==> src/rtl/uart_link_pkg.sv <==
// ---------------------------------------------------------------------------
// uart_link_pkg
// Shared definitions for the UART command-line path: control character
// codes, the printable ASCII window and the line assembler state type.
// ---------------------------------------------------------------------------
package uart_link_pkg;

   localparam logic [7:0] CHAR_CR       = 8'h0D;
   localparam logic [7:0] CHAR_LF       = 8'h0A;
   localparam logic [7:0] CHAR_PRINT_LO = 8'h20;
   localparam logic [7:0] CHAR_PRINT_HI = 8'h7E;

   typedef enum logic [1:0] {
      ST_IDLE    = 2'd0,
      ST_COLLECT = 2'd1,
      ST_DISCARD = 2'd2
   } line_state_e;

endpackage

==> src/rtl/line_idle_timer.sv <==
// ---------------------------------------------------------------------------
// line_idle_timer
// Counts clocks since the last receiver strobe. 'expired' pulses for one
// cycle on the clock that completes TIMEOUT_CYCLES idle clocks; a kick in
// that same cycle wins and reloads the timer instead.
//
// Ports
//   clk      sole clock, rising edge
//   reset_n  asynchronous active-low reset (timer reloaded)
//   kick     reload request (any rx_valid / rx_error)
//   expired  one-cycle combinational timeout indication
// ---------------------------------------------------------------------------
module line_idle_timer #(
   parameter int unsigned TIMEOUT_CYCLES = 1_000_000
) (
   input  logic clk,
   input  logic reset_n,
   input  logic kick,
   output logic expired
);

   localparam int unsigned   CW       = $clog2(TIMEOUT_CYCLES + 1);
   localparam logic [CW-1:0] IDLE_END = CW'(TIMEOUT_CYCLES - 1);
   localparam logic [CW-1:0] IDLE_SAT = CW'(TIMEOUT_CYCLES);

   logic [CW-1:0] idle_reg;

   // Saturating at TIMEOUT_CYCLES keeps 'expired' a single pulse per idle
   // stretch, no matter how long the line stays quiet afterwards.
   always_ff @(posedge clk or negedge reset_n) begin
      if (!reset_n) begin
         idle_reg <= '0;
      end else if (kick) begin
         idle_reg <= '0;
      end else if (idle_reg != IDLE_SAT) begin
         idle_reg <= idle_reg + CW'(1);
      end
   end

   assign expired = !kick && (idle_reg == IDLE_END);

endmodule

==> src/rtl/uart_line_assembler.sv <==
// ---------------------------------------------------------------------------
// uart_line_assembler
// Assembles fixed-length command lines from a UART character stream. A line
// of exactly CHARACTER_COUNT printable characters closed by CR or LF is
// published on sr_data with a one-cycle line_valid pulse; malformed, too
// short, too long, errored or timed-out lines produce a frame_drop pulse.
//
// Ports
//   clk         sole clock, rising edge
//   reset_n     asynchronous active-low reset
//   rx_data     received character
//   rx_valid    one-cycle strobe qualifying rx_data
//   rx_error    one-cycle framing/parity error strobe
//   sr_data     last published line, first character in the MSB slot
//   line_valid  one-cycle pulse: new sr_data
//   frame_drop  one-cycle pulse: line discarded
//   busy        high while a line is being collected or discarded
// ---------------------------------------------------------------------------
module uart_line_assembler
   import uart_link_pkg::*;
#(
   parameter int unsigned DATA_WIDTH      = 8,
   parameter int unsigned CHARACTER_COUNT = 10,
   parameter int unsigned TIMEOUT_CYCLES  = 1_000_000
) (
   input  logic                                  clk,
   input  logic                                  reset_n,
   input  logic [DATA_WIDTH-1:0]                 rx_data,
   input  logic                                  rx_valid,
   input  logic                                  rx_error,
   output logic [DATA_WIDTH*CHARACTER_COUNT-1:0] sr_data,
   output logic                                  line_valid,
   output logic                                  frame_drop,
   output logic                                  busy
);

   localparam int unsigned LINE_W = DATA_WIDTH * CHARACTER_COUNT;
   localparam int unsigned CNT_W  = $clog2(CHARACTER_COUNT + 2);

   localparam logic [CNT_W-1:0] CNT_FULL = CNT_W'(CHARACTER_COUNT);
   localparam logic [CNT_W-1:0] CNT_OVER = CNT_W'(CHARACTER_COUNT + 1);

   localparam logic [DATA_WIDTH-1:0] CR_W = DATA_WIDTH'(CHAR_CR);
   localparam logic [DATA_WIDTH-1:0] LF_W = DATA_WIDTH'(CHAR_LF);
   localparam logic [DATA_WIDTH-1:0] LO_W = DATA_WIDTH'(CHAR_PRINT_LO);
   localparam logic [DATA_WIDTH-1:0] HI_W = DATA_WIDTH'(CHAR_PRINT_HI);

   line_state_e       state_reg,      state_next;
   logic [CNT_W-1:0]  count_reg,      count_next;
   logic [LINE_W-1:0] work_reg,       work_next;
   logic [LINE_W-1:0] sr_data_reg,    sr_data_next;
   logic              line_valid_reg, line_valid_next;
   logic              frame_drop_reg, frame_drop_next;

   logic              is_term;
   logic              is_print;
   logic              kick;
   logic              timeout;
   logic [LINE_W-1:0] work_shifted;

   assign is_term      = (rx_data == CR_W) || (rx_data == LF_W);
   assign is_print     = (rx_data >= LO_W) && (rx_data <= HI_W);
   assign kick         = rx_valid || rx_error;
   // Newest character enters the LSB slot; the oldest falls off the top.
   assign work_shifted = (work_reg << DATA_WIDTH) | LINE_W'(rx_data);

   line_idle_timer #(
      .TIMEOUT_CYCLES (TIMEOUT_CYCLES)
   ) u_idle_timer (
      .clk     (clk),
      .reset_n (reset_n),
      .kick    (kick),
      .expired (timeout)
   );

   // State and datapath registers
   always_ff @(posedge clk or negedge reset_n) begin
      if (!reset_n) begin
         state_reg      <= ST_IDLE;
         count_reg      <= '0;
         work_reg       <= '0;
         sr_data_reg    <= '0;
         line_valid_reg <= 1'b0;
         frame_drop_reg <= 1'b0;
      end else begin
         state_reg      <= state_next;
         count_reg      <= count_next;
         work_reg       <= work_next;
         sr_data_reg    <= sr_data_next;
         line_valid_reg <= line_valid_next;
         frame_drop_reg <= frame_drop_next;
      end
   end

   // Next-state logic. rx_error always takes priority over rx_valid, and
   // 'timeout' can only be high in a cycle with no strobe at all.
   always_comb begin
      state_next = state_reg;
      case (state_reg)
         ST_IDLE: begin
            if (rx_error) begin
               state_next = ST_DISCARD;
            end else if (rx_valid && is_print) begin
               state_next = ST_COLLECT;
            end
         end
         ST_COLLECT: begin
            if (rx_error) begin
               state_next = ST_DISCARD;
            end else if (rx_valid) begin
               if (is_term) begin
                  state_next = ST_IDLE;
               end else if (!is_print || (count_reg == CNT_FULL)) begin
                  // Control character, or this character overflows the line
                  state_next = ST_DISCARD;
               end
            end else if (timeout) begin
               state_next = ST_IDLE;
            end
         end
         ST_DISCARD: begin
            if (!rx_error && ((rx_valid && is_term) || timeout)) begin
               state_next = ST_IDLE;
            end
         end
         default: state_next = ST_IDLE;
      endcase
   end

   // Datapath and pulse outputs (registered one cycle later)
   always_comb begin
      count_next      = count_reg;
      work_next       = work_reg;
      sr_data_next    = sr_data_reg;
      line_valid_next = 1'b0;
      frame_drop_next = 1'b0;
      case (state_reg)
         ST_IDLE: begin
            // Terminators and stray control characters here are ignored
            if (!rx_error && rx_valid && is_print) begin
               work_next  = work_shifted;
               count_next = CNT_W'(1);
            end
         end
         ST_COLLECT: begin
            if (rx_error) begin
               count_next = count_reg;
            end else if (rx_valid) begin
               if (is_term) begin
                  count_next = '0;
                  if (count_reg == CNT_FULL) begin
                     sr_data_next    = work_reg;
                     line_valid_next = 1'b1;
                  end else begin
                     frame_drop_next = 1'b1;
                  end
               end else if (is_print) begin
                  work_next = work_shifted;
                  if (count_reg != CNT_OVER) begin
                     count_next = count_reg + CNT_W'(1);
                  end
               end
            end else if (timeout) begin
               count_next      = '0;
               frame_drop_next = 1'b1;
            end
         end
         ST_DISCARD: begin
            if (!rx_error && ((rx_valid && is_term) || timeout)) begin
               count_next      = '0;
               frame_drop_next = 1'b1;
            end
         end
         default: begin
            count_next = '0;
         end
      endcase
   end

   assign sr_data    = sr_data_reg;
   assign line_valid = line_valid_reg;
   assign frame_drop = frame_drop_reg;
   assign busy       = (state_reg != ST_IDLE);

endmodule

==> config.mk <==
export PLATFORM = ihp-sg13g2
export DESIGN_NAME = uart_line_assembler
export DESIGN_NICKNAME = d
export VERILOG_FILES = /design/src/rtl/uart_link_pkg.sv /design/src/rtl/line_idle_timer.sv /design/src/rtl/uart_line_assembler.sv
export SDC_FILE = /design/constraint.sdc
export NUM_CORES = 1
export LEC_CHECK = 0
export BUFFER_PORTS_ARGS = -buffer_cell sg13g2_buf_4
export CAP_MARGIN = 40
export CORE_MARGIN = 18
export CORE_UTILIZATION = 51
export CTS_BUF_LIST = sg13g2_buf_8
export DETAILED_ROUTE_END_ITERATION = 6
export PLACE_DENSITY_LB_ADDON = 0.1
export SYNTH_ARGS = -nofsm -noshare
export SYNTH_HDL_FRONTEND = slang
export SYNTH_SLANG_ARGS = --single-unit
==> constraint.sdc <==
create_clock -name clk -period 2.6 [get_ports clk]
set_input_delay 0.39 -clock clk [delete_from_list [all_inputs] [get_ports clk]]
set_output_delay 0.39 -clock clk [all_outputs]
set_load 0.01 [all_outputs]
==> results of run 1 <==
[metal layers]
layer   part of all wire (%)  up-vias  track usage, %
Metal5                     0        -               0
Metal4                   1.2        0          0.0552
Metal3                    45       32            12.0
Metal2                    54     1998            18.1
Metal1                     -     2374               -
[cells by family after synthesis]
kind of cell              Yosys count  synth area share [%]
AOI/OAI and AO/OA                  23                  1.82
xor gates and xnor gates           19                  2.00
buffers and inverters              38                  2.11
DFF                               188                  66.6
muxes                             157                  20.6
and+or+nand+nor                   104                  6.83
[worst reg2reg max path: cells and delay by family (launching register included)]
family	cells	stage delay, ns
and+or+nand+nor	3	0.59
buffers and inverters	2	0.40
DFF	1	0.22
muxes	1	0.22
[path summary, 6_finish.rpt]
check | slack, ns | endpoint | from | depth (start not counted)
hold / removal | 0.29 | work_reg[7]$_DFFE_PN0P_ | work_reg[7]$_DFFE_PN0P_ | 1
setup reg to reg | 1.04 | sr_data[25]$_DFFE_PN0P_ | count_reg[3]$_DFFE_PN0P_ | 6
min in group asynchronous | 0.42 | work_reg[67]$_DFFE_PN0P_ | reset_n | 2
hold reg to reg | 0.29 | work_reg[7]$_DFFE_PN0P_ | work_reg[7]$_DFFE_PN0P_ | 1
max in group asynchronous | 1.56 | sr_data[36]$_DFFE_PN0P_ | reset_n | 4
setup / recovery | 1.00 | sr_data[25]$_DFFE_PN0P_ | rx_valid | 8
[final cells by class]
type | instances | share of cell area [%]
clock buffers | 49 | 6.96
repair buffers | 157 | 11.1
inverters | 10 | 0.328
multi-input cells | 303 | 26.0
flip-flops and latches | 188 | 55.5
clock inverters | 4 | 0.131
[layout by cell type (no fill, tap or decap), types with 7 or more instances in the layout]
master | netlist | layout
dfrbpq_1 | 188 | 188
mux2_1 | 157 | 157
buf_4 | 0 | 95
buf_1 | 17 | 59
buf_8 | 1 | 49
nor2_1 | 24 | 24
nand2_1 | 22 | 22
inv_1 | 10 | 14
nand3_1 | 11 | 11
xor2_1 | 11 | 11
nand2b_1 | 9 | 9
xnor2_1 | 8 | 8
o21ai_1 | 7 | 7
[metrics by stage]
step / instance area [um^2] / hold slack, ns / power (mW) / utilization (%)
finish: 16600 / 0.288 / 6.82 / 62.2
global route: 16600 / 0.252 / 7.03 / 62.2
global placement: 15400 / 0.274 / 4.69 / 57.8
floorplan: 13800 / 0.265 / 4.54 / -
detailed placement: 15400 / 0.278 / 4.70 / 57.8
CTS: 16600 / 0.268 / 6.86 / 62.2
[where the power goes]
group | total (mW) | switching (mW) | internal, mW
sequential | 4.36 | 0.136 | 4.22
clock | 2.17 | 0.786 | 1.38
combinational | 0.293 | 0.129 | 0.164
==> summary.txt, run 1 <==
Outcome
  • Status: complete, but fails checks
  • Failing checks: max-fanout violations

Job
  • Max-cap violations: 0

Synth
  • Syn_area_per_cell: 26.1 um^2
  • Mapped Area: 13,800 um^2
  • Area leader, netlist: dfrbpq_1
  • Netlist cell types: 30
  • Top-count cell post-synth: dfrbpq_1
  • Register area share after synthesis: 66.6%
  • Primary FF master, synth: dfrbpq_1
  • Synth Net Count: 541
  • Synth cell count leaders: dfrbpq_1 (188), mux2_1 (157), nor2_1 (24)
  • Synthesis-stage register bit count: 188
  • Mapped Cells: 529
  • Post-synth top area share: 66.6%
  • Yosys warns: 1
  • Top cells by area, synth: dfrbpq_1 (67%), mux2_1 (21%), nor2_1 (1.3%), nand2_1 (1.2%), xor2_1 (1.2%)

Floorplan
  • Die area: 40,300 um^2
  • Die Wd: 201 um
  • Initial core utilization: 51.8%
  • # Taps: 0
  • # rows: 43
  • Die height: 201 um
  • I/O Pins: 95
  • Core area: 26,700 um^2

Global routing
  • Largest net degree at the start of global routing: 17
  • Vias in the first global route: 4,929
  • Grt ovf: 0
  • First-pass GRT wire length: 34,000 um
  • Initial antenna violation count: 0
  • Gr usage total: 7.39%

Route
  • DRT Wirelength: 21,700 um
  • Antenna Nets Post-Route: 0
  • DR vias/cell: 6.19
  • Routed length on Metal3: 9780 um
  • DRC: 0
  • DRT Pass-1 Iters: 4
  • Routed length on Metal4: 254 um
  • Routed len/inst: 30.5 um
  • Vias: 4,404
  • Detailed Route Iter0 Violations: 200
  • Routed Metal2 length: 11,600 um

STA
  • Final Critical Period: 1.60 ns
  • Ratio of final minimum period to clock period: 61.5%
  • Fmax achieved: 625 MHz
  • Skew final: 0.00518 ns
  • Max-fanout violation count: 1
  • Final Max Slew Viols: 0
  • Final hold viol count: 0
  • RSZ-0062 raised after global routing: false
  • Final TNS setup: 0 ns
  • Slew HR: 83.1%
  • Final setup violating endpoints: 0
  • Worst-Margin Slew: 0.425 ns
  • Final WS setup: 1.00 ns

Worst setup path
  • CP Capture Type: flip-flop
  • CP Data Required Time: 2.78 ns
  • Critical path buffers and inverters: 4
  • CP Class: input port to flip-flop
  • CP startpoint kind: input port
  • CP peak stage delay: 0.30 ns
  • Slowest-stage cell, CP: and4_1
  • CP top delay family: buffers and inverters
  • CP Max Fanout: 8
  • Critical path arrival: 1.78 ns
  • CP Cell Sequence: buf_4 -> buf_1 -> nand2b_1 -> nor4_1 -> and4_1 -> buf_4 -> buf_1 -> mux2_1

CTS
  • Cts bufs inserted: 49
  • Clk sinks: 188
  • CTS root buf: buf_8
  • Post-CTS sizing: 0
  • Postcts setup bufs: 0
  • Reg clk slew, reported paths: 0.03 ns
  • Clock Latency Late Sink: 0.31 ns
  • Hold buffers post-CTS: 0
  • CTS H-tree lvls: 5
  • Clk buf depth: 3
  • CTS tree: done

Finish
  • Multi-input logic area: 4320 um^2
  • Share of cells above drive strength 1: 21.2%
  • Diode count: 0
  • Layout area overhead: 20.1%
  • FILL cells: 1,214
  • FF+latch area: 9210 um^2
  • Fin cells: 711
  • Post-layout nets: 721

Place
  • Post-DP HPWL: 16,300 um
  • Placed Cells: 658
  • Port buffer count: 94
  • Pre-CTS WS: 0.661 ns
  • GPL Wtd Cong: 0.509

Power and ir drop
  • PwrDens: 411 nW/um^2
  • VDD IR max: 4520 uV
  • Leak: 763 nW

Hold path
  • Type of the most critical hold path: flip-flop to flip-flop
Power figures use the tool's default switching activity.
==> run 2, diff against run 1 <==
- clock period: 2.6 -> 1.3 ns (I/O delays scaled with it)
==> summary.txt, run 2 (same netlist as run 1, synthesis figures left out) <==
Outcome
  • Status: complete, but fails checks
  • Failing checks: max-fanout violations

STA
  • Slew HR: 90.9% (+7.9 points)
  • Hold_ws: 0.0978 ns (-0.191 ns)
  • Final Critical Period: 1.30 ns
  • Fmax achieved: 772 MHz
  • Final hold viol count: 0 (unchanged)
  • Ratio of final minimum period to clock period: 99.7%
  • Final Max Slew Viols: 0 (unchanged)
  • RSZ-0062 raised after global routing: true
  • Final setup violating endpoints: 0 (unchanged)
  • Worst-Margin Slew: 0.227 ns (-0.198 ns)
  • Final WS setup: 0.00411 ns (-0.997 ns)
  • Max-fanout violation count: 1 (unchanged)
  • Skew final: 0.00431 ns (-0.000874 ns)
  • Final TNS setup: 0 ns (unchanged)

Floorplan
  • Initial core utilization: 51.8% (unchanged)
  • Die height: 201 um (unchanged)
  • Die Wd: 201 um (unchanged)
  • # Taps: 0 (unchanged)
  • Core area: 26,700 um^2 (unchanged)
  • # rows: 43 (unchanged)
  • I/O Pins: 95 (unchanged)
  • Die area: 40,300 um^2 (unchanged)

Finish
  • Most common cell after layout, fill and taps aside: dfrbpq_1
  • Share of cells above drive strength 1: 25.1% (+3.9 points)
  • Commonest non-fill, non-tap cells in the layout: dfrbpq_1 (188), mux2_1 (157), buf_4 (105)
  • Diode count: 0 (unchanged)
  • Post-Layout Inst Area: 17,300 um^2 (+4.3%)
  • Fin cells: 765 (+7.6%)
  • Post-layout nets: 775 (+7.5%)
  • Layout Utilization: 64.9% (+2.7 points)
  • Layout area overhead: 25.3%
  • FILL cells: 1,206 (-0.66%)

Global routing
  • First-pass GRT wire length: 35,700 um (+4.9%)
  • Largest net degree at the start of global routing: 17 (unchanged)
  • Gr usage total: 7.68% (+0.29 points)
  • Vias in the first global route: 5,302 (+7.6%)
  • Grt ovf: 0 (unchanged)
  • Initial antenna violation count: 0 (unchanged)

CTS
  • CTS tree: done
  • Clock Latency Late Sink: 0.30 ns (about the same)
  • CTS root buf: buf_8
  • Clk buf depth: 3 (unchanged)
  • Hold buffers post-CTS: 0 (unchanged)
  • Reg clk slew, reported paths: 0.03 ns (about the same)
  • Cts bufs inserted: 49 (unchanged)
  • CTS H-tree lvls: 5 (unchanged)
  • Clk sinks: 188 (unchanged)

Worst setup path
  • CP startpoint kind: flip-flop
  • Critical path buffers and inverters: 1 (-3)
  • Most common cell type on the critical path: or4_1
  • Slowest-stage cell, CP: or4_1
  • CP peak stage delay: 0.21 ns (-0.09 ns)
  • Critical path arrival: 1.48 ns (-0.30 ns)
  • CP Capture Type: flip-flop
  • R2r setup slk: 0.004 ns (-1.04 ns)
  • CP top delay family: simple AND/OR/NAND/NOR gates
  • CP Max Fanout: 8 (unchanged)
  • CP Data Required Time: 1.49 ns (-1.29 ns)
  • CP Class: flip-flop to flip-flop
  • CP Cell Sequence: nand3_1 -> or4_1 -> or4_1 -> a22oi_1 -> buf_4 -> and3_1 -> a21o_1

Route
  • Routed Metal2 length: 12,100 um (+3.7%)
  • DR top layer: Metal4
  • DRC: 0 (unchanged)
  • Vias: 4,696 (+6.6%)
  • DRT Pass-1 Iters: 4 (unchanged)
  • Routed length on Metal4: 220 um (-13%)
  • DRT Wirelength: 22,400 um (+3.5%)
  • Routed len/inst: 29.3 um (-3.8%)
  • Routed length on Metal3: 10,100 um (+3.6%)
  • Detailed Route Iter0 Violations: 183 (-8.5%)
  • DR vias/cell: 6.14 (-0.90%)
  • Antenna Nets Post-Route: 0 (unchanged)

Power and ir drop
  • Tot Pwr: 13.7 mW (+100%)
  • VDD IR max: 5480 uV (+21%)
  • PwrDens: 792 nW/um^2 (+93%)
  • Leak: 726 nW (-4.9%)

Place
  • Port buffer count: 94 (unchanged)
  • Placed Cells: 707 (+7.4%)
  • GPL Wtd Cong: 0.508 (about the same)
  • Pre-CTS WS: -0.152 ns (-0.814 ns)
  • Dpl cell area: 16,100 um^2 (+4.3%)
  • Post-DP HPWL: 16,800 um (+3.1%)

Job
  • Max-cap violations: 0 (unchanged)

Hold path
  • Type of the most critical hold path: input port to flip-flop
run 2: cell count changes in the layout (fill, tap and decap cells not counted), moves of 10 or more:
cell / change
buf_8: +11
buf_2: +16
buf_1: +16
buf_4: +10
run 2: path summary, 6_finish.rpt:
kind / from / cells after the start / to
setup / recovery: u_idle_timer.idle_reg[18]$_DFFE_PN0P_ / 7 / count_reg[0]$_DFFE_PN0P_
hold / removal: rx_data[1] / 2 / work_reg[1]$_DFFE_PN0P_
setup reg to reg: u_idle_timer.idle_reg[18]$_DFFE_PN0P_ / 7 / count_reg[0]$_DFFE_PN0P_
hold reg to reg: work_reg[7]$_DFFE_PN0P_ / 1 / work_reg[7]$_DFFE_PN0P_
max in group asynchronous: reset_n / 4 / sr_data[76]$_DFFE_PN0P_
min in group asynchronous: reset_n / 1 / state_reg[1]$_DFFE_PN0P_
run 2: final cells by class:
class | instances | area (um^2) | share of cell area, %
flip-flops and latches | 188 | 9210 | 53.2
clock inverters | 4 | 21.8 | 0.126
repair buffers | 211 | 2550 | 14.7
inverters | 10 | 54.4 | 0.314
multi-input cells | 303 | 4330 | 25.0
clock buffers | 49 | 1160 | 6.67
run 2: repair_timing:
action,in CTS,in global routing
gates resized for setup,0,5
pin swaps,3,2
hold endpoints to repair,0,0
endpoints found under the setup margin,4,59
gates cloned,0,0
setup buffers,1,4
run 2: power breakdown:
part	switching [mW]	internal [mW]
Clock	1.57	2.77
Sequential	0.271	8.45
Combinational	0.277	0.378
run 2: per-layer routing:
metal	vias to the layer above	global-route usage [%]
Metal1	2489	-
Metal2	2156	18.7
Metal3	51	12.6
Metal4	0	0
Metal5	-	0
==> run 3, diff against run 2 <==
- CORE_MARGIN: 18 -> 20
- CORE_UTILIZATION: 51 -> 40
- SETUP_SLACK_MARGIN: not set -> 0.4
==> summary.txt, run 3 (same netlist as run 1, synthesis figures left out) <==
Worst setup path
  • CP Data Required Time: 1.49 ns (about the same)
  • CP Capture Type: flip-flop
  • CP Class: flip-flop to flip-flop
  • Reg2reg start: u_idle_timer.idle_reg[18]$_DFFE_PN0P_
  • Critical path arrival: 1.49 ns (about the same)
  • CP startpoint kind: flip-flop
  • Worst setup startpoint: u_idle_timer.idle_reg[18]$_DFFE_PN0P_
  • CP Max Fanout: 8 (unchanged)

Place
  • Port buffer count: 94 (unchanged)
  • GPL Wtd Cong: 0.519 (+2.0%)
  • Pre-CTS WS: -0.0446 ns (+0.108 ns)
  • Post-DP HPWL: 17,400 um (+3.8%)

Route
  • Antenna Nets Post-Route: 0 (unchanged)
  • Vias: 4,725 (+0.62%)
  • DR vias/cell: 6.00 (-2.2%)
  • DRT Wirelength: 23,800 um (+6.1%)
  • DRC: 0 (unchanged)
  • Detailed Route Iter0 Violations: 181 (-1.1%)
  • DRT Pass-1 Iters: 5 (+1)
  • Routed len/inst: 30.2 um (+3.1%)

Power and ir drop
  • Sw Share: 15.4% (about the same)
  • Clock network fraction of total power: 31.5% (about the same)
  • Power share of the combinational group: 5.7% (+0.9 points)
  • PwrDens: 741 nW/um^2 (-6.4%)
  • VDD IR max: 7240 uV (+32%)
  • Sequential Power Share: 62.8% (-0.8 points)
  • Sw Pwr: 2.14 mW (+0.90%)
  • Cell Int Power: 11.7 mW (+1.0%)
  • Leak: 1120 nW (+54%)

STA
  • Final TNS setup: -0.00138 ns (-0.00138 ns)
  • Final hold viol count: 0 (unchanged)
  • Worst-Margin Slew: 0.246 ns (+0.0185 ns)
  • Final setup violating endpoints: 1 (+1)
  • Final Critical Period: 1.30 ns (+0.00549 ns)
  • Max-fanout violation count: 1 (unchanged)
  • Slew HR: 90.2% (-0.74 points)
  • Skew final: 0.00532 ns (+0.00101 ns)
  • Fmax achieved: 768 MHz (-0.42%)
  • RSZ-0062 raised after global routing: true
  • Hold_ws: 0.0993 ns (+0.00147 ns)
  • Final WS setup: -0.00138 ns (-0.00549 ns)
  • Ratio of final minimum period to clock period: 100% (+0.42 points)
  • Final Max Slew Viols: 0 (unchanged)

Finish
  • FILL cells: 1,643 (+36%)
  • Layout area overhead: 35.2%
  • Commonest non-fill, non-tap cells in the layout: dfrbpq_1 (173), mux2_1 (157), buf_4 (97)
  • Most common cell after layout, fill and taps aside: dfrbpq_1
  • FF+latch area: 9240 um^2 (+0.30%)
  • Post-layout nets: 794 (+2.5%)
  • Share of cells above drive strength 1: 30.0% (+4.9 points)
  • Diode count: 0 (unchanged)
  • Multi-input logic area: 4420 um^2 (+2.0%)
  • Layout Utilization: 55.6% (-9.3 points)

Floorplan
  • Die Wd: 226 um (+13%)
  • Die height: 226 um (+13%)
  • Die area: 51,000 um^2 (+27%)
  • Core area: 33,600 um^2 (+26%)
  • # rows: 48 (+12%)
  • # Taps: 0 (unchanged)
  • Initial core utilization: 41.1% (-11 points)
  • I/O Pins: 95 (unchanged)

CTS
  • Clk buf depth: 3 (unchanged)
  • CTS tree: done
  • CTS root buf: buf_8
  • Cts bufs inserted: 49 (unchanged)
  • CTS H-tree lvls: 5 (unchanged)
  • Reg clk slew, reported paths: 0.03 ns (about the same)
  • Clk sinks: 188 (unchanged)
  • Clock Latency Late Sink: 0.30 ns (about the same)

Global routing
  • Grt ovf: 0 (unchanged)
  • Largest net degree at the start of global routing: 17 (unchanged)
  • Initial antenna violation count: 0 (unchanged)
  • Vias in the first global route: 5,159 (-2.7%)
  • First-pass GRT wire length: 36,300 um (+1.7%)
  • Gr usage total: 6.16% (-1.5 points)

Hold path
  • Type of the most critical hold path: input port to flip-flop
  • Worst Hold Launch: rx_data[0]

Outcome
  • Status: complete, but fails checks
  • Failing checks: max-fanout violations, negative setup slack

Job
  • Max-cap violations: 0 (unchanged)
## run 3: final cells by class
type | count | area share [%]
multi-input cells | 303 | 23.6
repair buffers | 230 | 20.2
flip-flops and latches | 188 | 49.4
clock buffers | 49 | 6.19
inverters | 10 | 0.330
clock inverters | 7 | 0.204
## run 3: per-layer routing
metal   vias up  track usage (%)  routed length [um]  share of wire, %
Metal1     2536                -                   -                 -
Metal3       36             10.0               10500                44
Metal5        -                0                   0                 0
Metal2     2153             15.0               13000                55
Metal4        0            0.137                 271               1.1
## run 3: final timing paths
check	cells past startpoint	slack [ns]	endpoint
min in group asynchronous	1	0.12	work_reg[25]$_DFFE_PN0P_
worst max register to register	7	-0.001	count_reg[0]$_DFFE_PN0P_
worst min register to register	1	0.29	work_reg[7]$_DFFE_PN0P_
max in group asynchronous	3	0.68	sr_data[75]$_DFFE_PN0P_
worst max-delay path	7	-0.001	count_reg[0]$_DFFE_PN0P_
worst min-delay path	2	0.1	work_reg[0]$_DFFE_PN0P_
## run 3: power by group through the flow
| stage | logic (mW) | clock network [mW] | registers (mW) |
|---|---|---|---|
| 2_1_floorplan | 0.461 | 0 | 8.67 |
| 3_3_place_gp | 0.633 | 0 | 8.77 |
| 3_5_place_dp | 0.648 | 0 | 8.78 |
| 4_1_cts | 0.686 | 4.44 | 8.71 |
| 5_1_grt | 0.853 | 4.68 | 8.76 |
| 6_report | 0.784 | 4.36 | 8.70 |
## run 3: worst max-delay path: stages, from the launching register on
cell and delay, ns:
dfrbpq_1 0.18, nand3_1 0.12, or4_1 0.21, or4_1 0.22
a22oi_1 0.12, buf_4 0.15, and3_1 0.11, a21o_1 0.07
## run 3: timing repair
item | in CTS | in global routing
setup endpoints to repair | 182 | 170
gates resized for setup | 31 | 72
setup buffers | 10 | 24
pin swaps | 18 | 8
hold buffers | 0 | 0
## run 3: stage by stage
stage          instance area (um^2)  power [mW]  instances
4_1_cts                       17500        13.8        763
3_3_place_gp                  16100        9.40        697
6_report                      18700        13.8        787
2_1_floorplan                 14400        9.13        529
5_1_grt                       18700        14.3        787
3_5_place_dp                  16100        9.43        697
